[config.mk]
export PLATFORM = asap7
export DESIGN_NAME = sram_grid_ctrl
export DESIGN_NICKNAME = d
export VERILOG_FILES = /design/src/rtl/sram_grid_ctrl.sv
export SDC_FILE = /design/constraint.sdc
export NUM_CORES = 1
export LEC_CHECK = 0
export BUFFER_PORTS_ARGS = -buffer_cell BUFx2_ASAP7_75t_R
export CORE_AREA = 1 1 7 10.1
export CORNER = BC
export DETAILED_ROUTE_END_ITERATION = 16
export DIE_AREA = 0 0 8 11.1
export GPL_TIMING_DRIVEN = 0
export PLACE_DENSITY = 0.83
export SLEW_MARGIN = 20
export SYNTH_ARGS = -nofsm -noshare
export SYNTH_HDL_FRONTEND = slang
export SYNTH_SLANG_ARGS = --single-unit
[constraint.sdc]
# times in ps, capacitances in fF
create_clock -name clk -period 245 [get_ports clk]
set_input_delay 61.25 -clock clk [delete_from_list [all_inputs] [get_ports clk]]
set_output_delay 61.25 -clock clk [all_outputs]
set_load 1 [all_outputs]
[src/rtl/sram_grid_ctrl.sv]
`default_nettype none
// ============================================================================
// Module  : sram_grid_ctrl
// Brief   : Two-port round-robin sequencer for an 8x8 SRAM grid (rw/wordLine).
// Revision: 1.0 - initial release
// ============================================================================
module sram_grid_ctrl #(
    parameter int ADDR_W        = 3,
    parameter int DATA_W        = 8,
    parameter int ACCESS_CYCLES = 2
) (
    input  logic                     clk,
    input  logic                     rst_n,
    input  logic                     a_req,
    input  logic                     a_we,
    input  logic [ADDR_W-1:0]        a_addr,
    input  logic [DATA_W-1:0]        a_wdata,
    output logic                     a_ack,
    output logic [DATA_W-1:0]        a_rdata,
    input  logic                     b_req,
    input  logic                     b_we,
    input  logic [ADDR_W-1:0]        b_addr,
    input  logic [DATA_W-1:0]        b_wdata,
    output logic                     b_ack,
    output logic [DATA_W-1:0]        b_rdata,
    output logic                     mem_rw,
    output logic [(2**ADDR_W)-1:0]   mem_wordLine,
    output logic [DATA_W-1:0]        mem_i,
    input  logic [DATA_W-1:0]        mem_bitLines,
    output logic                     busy
);

    localparam int                  c_WORDS = 2**ADDR_W;
    localparam logic [3:0]          c_ACC   = 4'(ACCESS_CYCLES);
    localparam logic [c_WORDS-1:0]  c_ONE   = {{(c_WORDS-1){1'b0}}, 1'b1};

    localparam logic [1:0] c_IDLE   = 2'd0;
    localparam logic [1:0] c_SETUP  = 2'd1;
    localparam logic [1:0] c_ACCESS = 2'd2;
    localparam logic [1:0] c_HOLD   = 2'd3;

    logic [1:0]        r_state;
    logic [3:0]        r_cnt;
    logic              r_gnt;    // 0 = port A, 1 = port B
    logic              r_last;
    logic              r_we;
    logic [ADDR_W-1:0] r_addr;
    logic [DATA_W-1:0] r_wdata;
    logic [DATA_W-1:0] r_a_rdata;
    logic [DATA_W-1:0] r_b_rdata;

    logic              w_gnt_valid;
    logic              w_gnt_sel;
    logic              w_active;

    // On a tie the port that was not served last wins.
    always_comb begin
        w_gnt_valid = a_req | b_req;
        if (a_req && b_req) begin
            w_gnt_sel = ~r_last;
        end else begin
            w_gnt_sel = b_req;
        end
    end

    always_ff @(posedge clk) begin
        if (!rst_n) begin
            r_state   <= c_IDLE;
            r_cnt     <= 4'd0;
            r_gnt     <= 1'b0;
            r_last    <= 1'b1;
            r_we      <= 1'b0;
            r_addr    <= '0;
            r_wdata   <= '0;
            r_a_rdata <= '0;
            r_b_rdata <= '0;
        end else begin
            case (r_state)
                c_IDLE: begin
                    if (w_gnt_valid) begin
                        r_gnt   <= w_gnt_sel;
                        r_we    <= w_gnt_sel ? b_we   : a_we;
                        r_addr  <= w_gnt_sel ? b_addr : a_addr;
                        // Reads drive an all-zero data word into the array.
                        if (w_gnt_sel) begin
                            r_wdata <= b_we ? b_wdata : '0;
                        end else begin
                            r_wdata <= a_we ? a_wdata : '0;
                        end
                        r_cnt   <= c_ACC;
                        r_state <= c_SETUP;
                    end
                end
                c_SETUP: begin
                    r_state <= c_ACCESS;
                end
                c_ACCESS: begin
                    if (r_cnt == 4'd1) begin
                        r_state <= c_HOLD;
                        if (!r_we) begin
                            if (r_gnt) begin
                                r_b_rdata <= mem_bitLines;
                            end else begin
                                r_a_rdata <= mem_bitLines;
                            end
                        end
                    end else begin
                        r_cnt <= r_cnt - 4'd1;
                    end
                end
                c_HOLD: begin
                    r_last  <= r_gnt;
                    r_state <= c_IDLE;
                end
                default: begin
                    r_state <= c_IDLE;
                end
            endcase
        end
    end

    // rw/data stay valid from SETUP through HOLD, bracketing the wordline pulse.
    assign w_active     = (r_state != c_IDLE);
    assign mem_rw       = w_active & r_we;
    assign mem_i        = w_active ? r_wdata : '0;
    assign mem_wordLine = (r_state == c_ACCESS) ? (c_ONE << r_addr) : '0;

    assign a_ack   = (r_state == c_HOLD) & ~r_gnt;
    assign b_ack   = (r_state == c_HOLD) &  r_gnt;
    assign a_rdata = r_a_rdata;
    assign b_rdata = r_b_rdata;
    assign busy    = w_active;

endmodule
`default_nettype wire

==> summary.md, run 1 <==
| Metric | Value |
|---|---|
| Overall routing resource usage | 0.0793 |
| Max_cap viols | 0 |
| Run status | finished, final reports clean |
| Port bufs | 70 |
| Share of the synthesized area in the top cell type | 0.399 |
| Period utilisation layout | 0.963 |
| Pre-antenna DRT Iters | 2 |
| Antenna diode count | 0 |
| Sequential area share after synthesis | 0.399 |
| Vias per std cell | 6.36 |
| Post-Layout Cell Count | 352 |
| Synth top area cells | DFFHQNx1, OA211x2, AO21x1, OA21x2, INVx1 |
| Post-DR wirelength/cell | 1.58 µm |
| FP Rows | 33 |
| Worst setup SP type | flip-flop |
| Final hold viol count | 0 |
| Fmax | 4.24 GHz |
| Num ports | 72 |
| Vias in the first global route | 2135 |
| Largest family of logic cells by synthesized area | compound AO/OA/AOI/OAI gates |
| Fillers | 308 |
| HP Class | in -> reg |
| Design Power | 0.589 mW |
| Final setup fails | 0 |
| DRC | 0 |
| CTS buffer count | 5 |
| Layout Nets | 321 |
| Clock latency on the worst-skew pair | 39 ps |
| Worst-path fanout max | 6 |
| Final TNS setup | 0 ps |
| Compound-Gate Fraction of Synth Area | 0.326 |
| Final Wtd Congestion | 0.531 |
| GRT overflow | 0 |
| PwrDens | 17000 nW/µm² |
| Max clock buf depth | 2 |
| Endpoint class of the critical path | output pin |
| Flops & latches, synth | 36 |
| Total area of sequential cells | 10.5 µm² |
| Layout Skew | 3.29 ps |
| Initial core utilization | 0.497 |
| XOR/XNOR Fraction of Synth Area | 0 |
| Largest area contributor in the netlist | DFFHQNx1 |
| Syn nets | 242 |
| Root buf cell | BUFx2 |
| Netlist cell types | 23 |
| RSZ-0062 raised after global routing | no |
| DIE HEIGHT | 11.1 µm |
| TritonCTS clock tree | done |
| Clock Sinks | 36 |
| Proportion of layout cells with a drive suffix above 1 | 0.531 |
| WP data required | 184 ps |
| LEAKAGE | 22.5 nW |
| Area of the multi-input gates | 13.3 µm² |
| Global-route wire length before repair | 915 µm |
| Slew Viols, Final | 0 |
| Dpl cells | 342 |
| DRT iter0 DRCs | 23 |
| VDD IR max | 3.63 mV |
| Detailed-placement wirelength estimate | 439 µm |
| WP data arrival | 175 ps |
| Worst reg2reg setup slack | 56 ps |
| Die area | 88.8 µm² |
| Largest net degree at the start of global routing | 13 |
| Post-Route WL | 555 µm |
| Post-synthesis simple-gate area fraction | 0.179 |
| Syn Inst Count | 206 |
| Worst-path clk slew | 28 ps |
| Mapped Area | 26.3 µm² |
| Core area | 52.9 µm² |
| WHS | 39.8 ps |
| Yosys Warn Count | 1 |
| DRT antenna net count | 0 |
| Worst-Margin Slew | 49.1 ps |
| Tmin final | 236 ps |
| Critical path class | reg -> out |
| Syn avg cell area | 0.128 µm² |
| Die span in x | 8 µm |
| H-Tree Depth | 2 |
| Adder-cell share of the synthesized area | 0 |
| Layout area overhead | 31.8% |
| DR vias | 2237 |
| Post-CTS Hold Buffers | 0 |
| Slew HR | 0.847 |
[where the power goes]
part / switching (mW) / leakage [nW] / internal, mW
Clock: 0.0807 / 0.951 / 0.112
Sequential: 0.0165 / 5.88 / 0.243
Combinational: 0.0648 / 15.7 / 0.0724
Total: 0.162 / 22.5 / 0.427
[critical path, stage by stage (launching register included)]
cell and delay [ps]:
DFFHQNx2 56, INVx3 14, NAND2x1 16, NOR2x1 15, AND3x1 19, BUFx2 14
[state kept, by name, summed over array words and instances (netlist names)]
name / cells
r_wdata: 8
a_rdata: 8
r_addr: 3
b_rdata: 8
r_last: 1
r_gnt: 1
r_we: 1
r_state: 2
r_cnt: 4
[per-stage QoR]
stage	setup slack [ps]	cell area, µm²	util
CTS	1.94	34.5	0.651
global placement	34.5	33.3	0.629
global route	2.05	34.7	0.655
finish	9.10	34.7	0.655
floorplan	59.7	26.3	-
detailed placement	33.7	33.3	0.629
[worst paths after layout]
kind                            depth (start not counted)                      end               startpoint
worst max-delay path                                    5          mem_wordLine[6]  r_state[1]$_SDFFE_PN0P_
worst min-delay path                                    2  b_rdata[3]$_SDFFE_PN0P_          mem_bitLines[3]
worst max register to register                          5  b_rdata[0]$_SDFFE_PN0P_    r_cnt[1]$_SDFFE_PN0P_
worst min register to register                          2    r_cnt[3]$_SDFFE_PN0P_    r_cnt[3]$_SDFFE_PN0P_
[per-layer routing]
layer,up-vias,wire [µm],GRT usage
M5,0,42,0.0451
M7,-,0,0
M3,136,276,0.170
M6,0,0,0
M1,891,-,-
M2,1167,187,0.140
M4,43,49,0.0321
[what timing repair did]
item | in CTS | in global routing
setup buffers | 0 | 2
setup endpoints to repair | 8 | 9
pin swaps | 0 | 0
resized for setup | 2 | 2
hold endpoints to repair | 0 | 0
[cells in the mapped netlist]
cell       n
BUFx3      1
OR5x1      1
AND5x2     1
OR3x1      3
OAI21x1    3
AND4x1     4
OA211x2   32
NOR2x1    10
AND2x2     7
OA21x2    13
OAI22x1    1
BUFx6f     4
DFFHQNx1  36
INVx1     27
AND3x1     8
BUFx2      9
NAND2x1   13
AO21x1    20
AO21x2     1
OR4x1      1
AO32x1     8
AND3x4     1
AOI21x1    2
[cell type report]
class / instances / area share
Sequential cell: 36 / 0.303
Clock inverter: 1 / 0.00210
Tap cell: 66 / 0.0555
Timing Repair Buffer: 72 / 0.152
Multi-Input combinational cell: 129 / 0.383
Inverter: 27 / 0.0353
Clock buffer: 7 / 0.0299
Buffer: 14 / 0.0383
[cells in the final DEF (no fill, tap or decap)]
cell type | Yosys | layout
OA211x2 | 32 | 32
OA21x2 | 13 | 13
OAI21x1 | 3 | 3
AO21x2 | 1 | 1
AND4x1 | 4 | 4
BUFx2 | 9 | 84
DFFHQNx2 | 0 | 1
INVx1 | 27 | 25
NAND2x1 | 13 | 13
INVx3 | 0 | 2
DFFHQNx1 | 36 | 35
OR3x1 | 3 | 3
INVx2 | 0 | 1
AOI21x1 | 2 | 2
BUFx24 | 0 | 1
OR4x1 | 1 | 1
BUFx3 | 1 | 3
NOR2x1 | 10 | 10
BUFx12 | 0 | 1
AND5x2 | 1 | 1
AND3x1 | 8 | 8
BUFx6f | 4 | 4
AO32x1 | 8 | 8
OAI22x1 | 1 | 1
AO21x1 | 20 | 20
OR5x1 | 1 | 1
AND2x2 | 7 | 7
AND3x4 | 1 | 1
[kinds of logic after synthesis]
kind of cell | count (synthesis)
compound gates | 80
buf+inv | 41
flops | 36
simple gates | 49
(Power assumes the default switching activity.)
==> run 2, diff against run 1 <==
--- a/config.mk
+++ b/config.mk
@@ -8,6 +8,7 @@
 export BUFFER_PORTS_ARGS = -buffer_cell BUFx2_ASAP7_75t_R
 export CORE_AREA = 1 1 7 10.1
 export CORNER = BC
+export CTS_BUF_LIST = BUFx16f_ASAP7_75t_R
 export DETAILED_ROUTE_END_ITERATION = 16
 export DIE_AREA = 0 0 8 11.1
 export GPL_TIMING_DRIVEN = 0
==> run 2 against run 1 <==
Total power is 23% higher; via count decreased by 1.1%; setup slack got worse by 0.47 ps; non-clock buffer count shrank 2; clock skew fell by 0.50 ps; utilization up 1.4 points; flip-flop and latch count did not move; sequential power up 2%; register-to-register slack about the same.
==> summary.md, run 2 (same netlist as run 1, synthesis figures left out) <==
| Metric | Value |
|---|---|
| Run status | finished, final reports clean |
| Max_cap viols | 0 |
| Final setup margin | 8.63 ps |
| Worst-path clk slew | 8 ps |
| Cell family with most CP delay | flip-flops |
| Post-place setup slack | 33.7 ps |
| Critical path class | reg -> out |
| Grt M2 use | 0.141 |
| Core area | 52.9 µm² |
| Clock latency on the worst-skew pair | 32 ps |
| Sw Pwr | 0.181 mW |
| Cells along the critical path | INVx2, NAND2x1, NOR2x1, AND3x1, BUFx2 |
| Commonest non-fill, non-tap cells in the layout | BUFx2, DFFHQNx1, OA211x2, INVx1, AO21x1 |
| LEAKAGE | 23.3 nW |
| Worst-Margin Slew | 51.4 ps |
| WP data arrival | 175 ps |
| Layout area overhead | 34.6% |
| Die span in x | 8 µm |
| M3 Usage GRT | 0.177 |
| Vias per std cell | 6.32 |
| Seq pwr share | 0.364 |
| Fmax | 4.23 GHz |
| Detailed-placement wirelength estimate | 439 µm |
| Tmin final | 236 ps |
| HP Class | in -> reg |
| Port bufs | 70 |
| DRT antenna net count | 0 |
| Proportion of layout cells with a drive suffix above 1 | 0.521 |
| Post-Route WL | 565 µm |
| Global-route wire length before repair | 933 µm |
| M4 Usage GRT | 0.0348 |
| Pre-antenna DRT Iters | 3 |
| Slew HR | 0.839 |
| CP bufs+invs | 2 |
| H-Tree Depth | 2 |
| Period utilisation layout | 0.965 |
| Worst setup SP type | flip-flop |
| Num ports | 72 |
| Final Wtd Congestion | 0.531 |
| FP Rows | 33 |
| Final TNS setup | 0 ps |
| Post-DR wirelength/cell | 1.61 µm |
| Worst Setup SP | r_state[1]$_SDFFE_PN0P_ |
| Slew Viols, Final | 0 |
| Endpoint class of the critical path | output pin |
| RSZ-0062 raised after global routing | no |
| VDD IR max | 5.61 mV |
| Vias in the first global route | 2153 |
| Overall routing resource usage | 0.0819 |
| Power Internal | 0.543 mW |
| Layout Nets | 319 |
| Max stage delay on crit path | 54 ps |
| Worst reg2reg path startpoint | r_cnt[1]$_SDFFE_PN0P_ |
| Largest net degree at the start of global routing | 13 |
| Post-CTS Setup Repair Bufs | 0 |
| Die area | 88.8 µm² |
| Most common cell after layout, fill and taps aside | BUFx2 |
| DRT iter0 DRCs | 20 |
| WP data required | 184 ps |
| Gate power share | 0.186 |
| TritonCTS clock tree | done |
| GRT overflow | 0 |
| Max clock buf depth | 2 |
| Sw Share | 0.250 |
| Final setup fails | 0 |
| Layout Skew | 2.79 ps |
| Initial core utilization | 0.497 |
| CP max-delay cell | DFFHQNx1 |
| DRC | 0 |
| Design Power | 0.724 mW |
| Most used routing layer | M3 |
| Antenna diode count | 0 |
| PwrDens | 20500 nW/µm² |
| Root buf cell | BUFx16f |
| Clock Sinks | 36 |
| CTS buffer count | 5 |
| WHS | 51.2 ps |
| DR vias | 2212 |
| DIE HEIGHT | 11.1 µm |
| Final hold viol count | 0 |
| Clock share of power | 0.450 |
| Hold Crit Start | mem_bitLines[5] |
| Worst-path fanout max | 8 |
==> run 2: per-layer routing <==
| layer | share of wire | routed length (µm) |
|---|---|---|
| M5 | 0.076 | 43 |
| M6 | 0 | 0 |
| M7 | 0 | 0 |
| M2 | 0.33 | 186 |
| M3 | 0.51 | 286 |
| M4 | 0.087 | 49 |
==> run 2: repair_timing <==
item / 4_1_cts / 5_1_grt
endpoints found under the hold margin: 0 / 0
hold buffers: 0 / 0
resized for setup: 1 / 0
endpoints found under the setup margin: 4 / 0
==> run 2: worst paths after layout <==
| path | to | slack [ps] | depth (start not counted) |
|---|---|---|---|
| max | mem_wordLine[6] | 9 | 5 |
| max reg2reg | b_rdata[3]$_SDFFE_PN0P_ | 57 | 5 |
| min reg2reg | r_cnt[3]$_SDFFE_PN0P_ | 54 | 2 |
| min | a_rdata[5]$_SDFFE_PN0P_ | 51 | 2 |
==> run 2: power by group through the flow <==
stage,clock [mW],sequential (mW),combinational [mW]
finish,0.326,0.264,0.135
floorplan,0,0.267,0.103
CTS,0.327,0.264,0.135
global placement,0,0.268,0.133
detailed placement,0,0.268,0.134
global route,0.335,0.264,0.140
==> run 2: layout make-up <==
class | count | area (µm²)
Clock buffer | 6 | 1.92
Fill cell | 286 | 17.5
Buffer | 14 | 1.33
Sequential cell | 36 | 10.5
Tap cell | 66 | 1.92
Multi-Input combinational cell | 129 | 13.3
Timing Repair Buffer | 70 | 5.10
Inverter | 27 | 1.20
Clock inverter | 2 | 0.131
==> run 2: per-stage QoR <==
stage	instances	instance area, µm²	util
after floorplan	206	26.3	-
after global placement	342	33.3	0.629
after detailed placement	342	33.3	0.629
after CTS	350	35.4	0.669
after global routing	350	35.4	0.669
final	350	35.4	0.669
==> run 3, diff against run 2 <==
==> config.mk (replaced) <==
export PLATFORM = asap7
export DESIGN_NAME = sram_grid_ctrl
export DESIGN_NICKNAME = d
export VERILOG_FILES = /design/src/rtl/sram_grid_ctrl.sv
export SDC_FILE = /design/constraint.sdc
export NUM_CORES = 1
export LEC_CHECK = 0
export ABC_AREA = 1
export BUFFER_PORTS_ARGS = -buffer_cell BUFx2_ASAP7_75t_R
export CORE_AREA = 1 1 7.5 10.9
export CORNER = BC
export CTS_BUF_LIST = BUFx16f_ASAP7_75t_R
export DETAILED_ROUTE_END_ITERATION = 16
export DIE_AREA = 0 0 8.5 11.9
export GPL_TIMING_DRIVEN = 0
export PLACE_DENSITY = 0.82
export SYNTH_ARGS = -nofsm -noshare
export SYNTH_HDL_FRONTEND = slang
export SYNTH_SLANG_ARGS = --single-unit
==> run 3 against run 2 <==
Synthesized area up 22%; critical path type unchanged; sequential power is essentially flat; setup slack improved by 2.5 ps; final area up 16%.
==> summary.md, run 3 <==
| Metric | Value |
|---|---|
| DRT M2 WL | 185 µm |
| M3 Usage GRT | 0.172 |
| Die area | 101 µm² |
| Layout Nets | 359 |
| HP Class | reg -> reg |
| CP max-delay cell | DFFHQNx2 |
| DR vias | 2282 |
| Layout Skew | 1.56 ps |
| Num ports | 72 |
| DRT antenna net count | 0 |
| Worst setup SP type | flip-flop |
| Die span in x | 8.50 µm |
| Flops & latches, synth | 36 |
| Slew HR | 0.831 |
| CTS buffer count | 5 |
| Endpoint class of the critical path | output pin |
| Max stage delay on crit path | 52 ps |
| Max clock buf depth | 2 |
| Design Power | 0.709 mW |
| Final hold viol count | 0 |
| LEAKAGE | 25.4 nW |
| Overall routing resource usage | 0.0787 |
| Critical R2R Capture | b_rdata[4]$_SDFFE_PN0P_ |
| Hold Crit Start | a_rdata[5]$_SDFFE_PN0P_ |
| Vias in the first global route | 2320 |
| Worst r2r path cells | 7 |
| FP Rows | 36 |
| Worst hold path depth | 3 |
| Synth top area cells | DFFHQNx1, AOI21x1, NAND3x1, OAI21x1, NAND2x1 |
| Root buf cell | BUFx16f |
| Commonest non-fill, non-tap cells in the layout | BUFx2, AOI21x1, DFFHQNx1, INVx1 |
| Fmax | 4.28 GHz |
| Tmin final | 234 ps |
| Post-layout util | 0.659 |
| Global-route wire length before repair | 982 µm |
| DRC | 0 |
| Period utilisation layout | 0.955 |
| Cells along the critical path | INVx1, NOR2x2, INVx2, NOR2x1, AND3x1, BUFx2 |
| Post-route cell area | 41.1 µm² |
| Grt M2 use | 0.128 |
| Worst-path fanout max | 4 |
| Proportion of layout cells with a drive suffix above 1 | 0.364 |
| H-Tree Depth | 2 |
| Vias per std cell | 5.76 |
| Clock Sinks | 36 |
| VDD IR max | 5.44 mV |
| Final setup margin | 11.1 ps |
| Hold-critical path endpoint | a_rdata[5]$_SDFFE_PN0P_ |
| Worst-Margin Slew | 54.1 ps |
| Fillers | 359 |
| Largest net degree at the start of global routing | 11 |
| Post-DP Area | 39.3 µm² |
| Worst reg2reg path startpoint | r_cnt[0]$_SDFFE_PN0P_ |
| PwrDens | 17200 nW/µm² |
| Syn avg cell area | 0.131 µm² |
| M4 Usage GRT | 0.0481 |
| Most common cell after layout, fill and taps aside | BUFx2 |
| Worst reg2reg setup slack | 73 ps |
| Slew Viols, Final | 0 |
| Top cells by count, synth | AOI21x1, DFFHQNx1, INVx1 |
| WHS | 43.7 ps |
| Synth async-reset ratio | 0 |
| Critical path class | reg -> out |
| Final Wtd Congestion | 0.528 |
| Synth Flop Type | DFFHQNx1 |
| Largest area contributor in the netlist | DFFHQNx1 |
| Antenna diode count | 0 |
| Final setup fails | 0 |
| M4 Wirelength | 73 µm |
| DIE HEIGHT | 11.9 µm |
| Port bufs | 71 |
| RSZ-0062 raised after global routing | no |
| Run status | finished, final reports clean |
| Post-Layout Cell Count | 396 |
| Share of the synthesized area in the top cell type | 0.328 |
| DRT iter0 DRCs | 34 |
| Post-Route WL | 584 µm |
| WP data arrival | 173 ps |
| Dpl cells | 387 |
| Syn Inst Count | 244 |
| Core area | 62.5 µm² |
| Cell with the most instances after synthesis | AOI21x1 |
| Worst-path clk slew | 8 ps |
| Netlist cell types | 25 |
| Most used routing layer | M3 |
| WP data required | 184 ps |
| TritonCTS clock tree | done |
| Total area of sequential cells | 10.5 µm² |
| Syn nets | 280 |
| Area of the multi-input gates | 18.3 µm² |
| Sequential area share after synthesis | 0.328 |
| Post-place setup slack | 22.7 ps |
| Final TNS setup | 0 ps |
| Initial core utilization | 0.513 |
| Detailed-placement wirelength estimate | 490 µm |
| Post-DR wirelength/cell | 1.47 µm |
| Pre-antenna DRT Iters | 4 |
| Yosys Warn Count | 1 |
| Max_cap viols | 0 |
| Layout area overhead | 28.5% |
| Mapped Area | 32.0 µm² |
| Clock latency on the worst-skew pair | 31 ps |
| GRT overflow | 0 |
| M3 WL | 299 µm |
==> run 3: changes by cell type after synthesis, moves of 4 or more <==
cell / before / now
NAND2x2: 0 / 4
AO32x1: 8 / 0
BUFx2: 9 / 3
NAND3x1: 0 / 20
OA21x2: 13 / 3
OAI21x1: 3 / 20
AO21x1: 20 / 14
AOI21x1: 2 / 43
AND4x1: 4 / 0
NOR2x1: 10 / 17
NOR2x2: 0 / 5
NAND2x1: 13 / 17
OA211x2: 32 / 0
==> run 3: repair_timing <==
| action | 4_1_cts | 5_1_grt |
|---|---|---|
| hold buffers | 0 | 0 |
| resized for setup | 1 | 0 |
| setup buffers | 1 | 0 |
| endpoints found under the setup margin | 4 | 0 |
==> run 3: routing by layer <==
metal	vias up	share of wire
M1	952	-
M2	1193	0.32
M3	110	0.51
M4	27	0.13
M5	0	0.043
M6	0	0
M7	-	0
==> run 3: report_power, final <==
part	leakage (nW)	total (mW)	switching [mW]	internal (mW)
registers	5.87	0.265	0.0182	0.247
clock network	1.70	0.282	0.0939	0.188
logic	17.9	0.162	0.0948	0.0671
total	25.4	0.709	0.207	0.503
==> run 3: worst max-delay path by stage <==
stage,startpoint,endpoint,slack (ps),cells past startpoint
2_1_floorplan,r_state[0]$_SDFFE_PN0P_,mem_wordLine[4],45,5
3_3_place_gp,r_state[0]$_SDFFE_PN0P_,mem_wordLine[7],24,6
3_5_place_dp,r_state[0]$_SDFFE_PN0P_,mem_wordLine[5],23,6
4_1_cts,r_state[0]$_SDFFE_PN0P_,mem_wordLine[5],10,6
5_1_grt,r_state[0]$_SDFFE_PN0P_,mem_wordLine[5],2,6
6_report,r_state[0]$_SDFFE_PN0P_,mem_wordLine[5],11,6
==> run 3: logic make-up (layout without fill, tap and decap cells) <==
group / after synthesis / count (layout) / synth area share
XOR/XNOR: 1 / 1 / 0.00501
AND/OR/NAND/NOR: 80 / 80 / 0.289
buffers and inverters: 47 / 127 / 0.101
flip-flops: 36 / 36 / 0.328
AO/OA/AOI/OAI: 80 / 80 / 0.277
==> run 3: final cells by class <==
| class | instances | share of cell area |
|---|---|---|
| flip-flops and latches | 36 | 0.255 |
| plain buffers | 12 | 0.0372 |
| inverters | 35 | 0.0415 |
| clock inverters | 3 | 0.00354 |
| well taps | 72 | 0.0510 |
| multi-input cells | 161 | 0.444 |
| clock buffers | 5 | 0.0390 |
| repair buffers | 72 | 0.128 |
==> run 3: worst max-delay path: cells and delay by family (launching register included) <==
kind          cells  cell delay (ps)
simple gates      3               46
buf+inv           3               42
flops             1               52
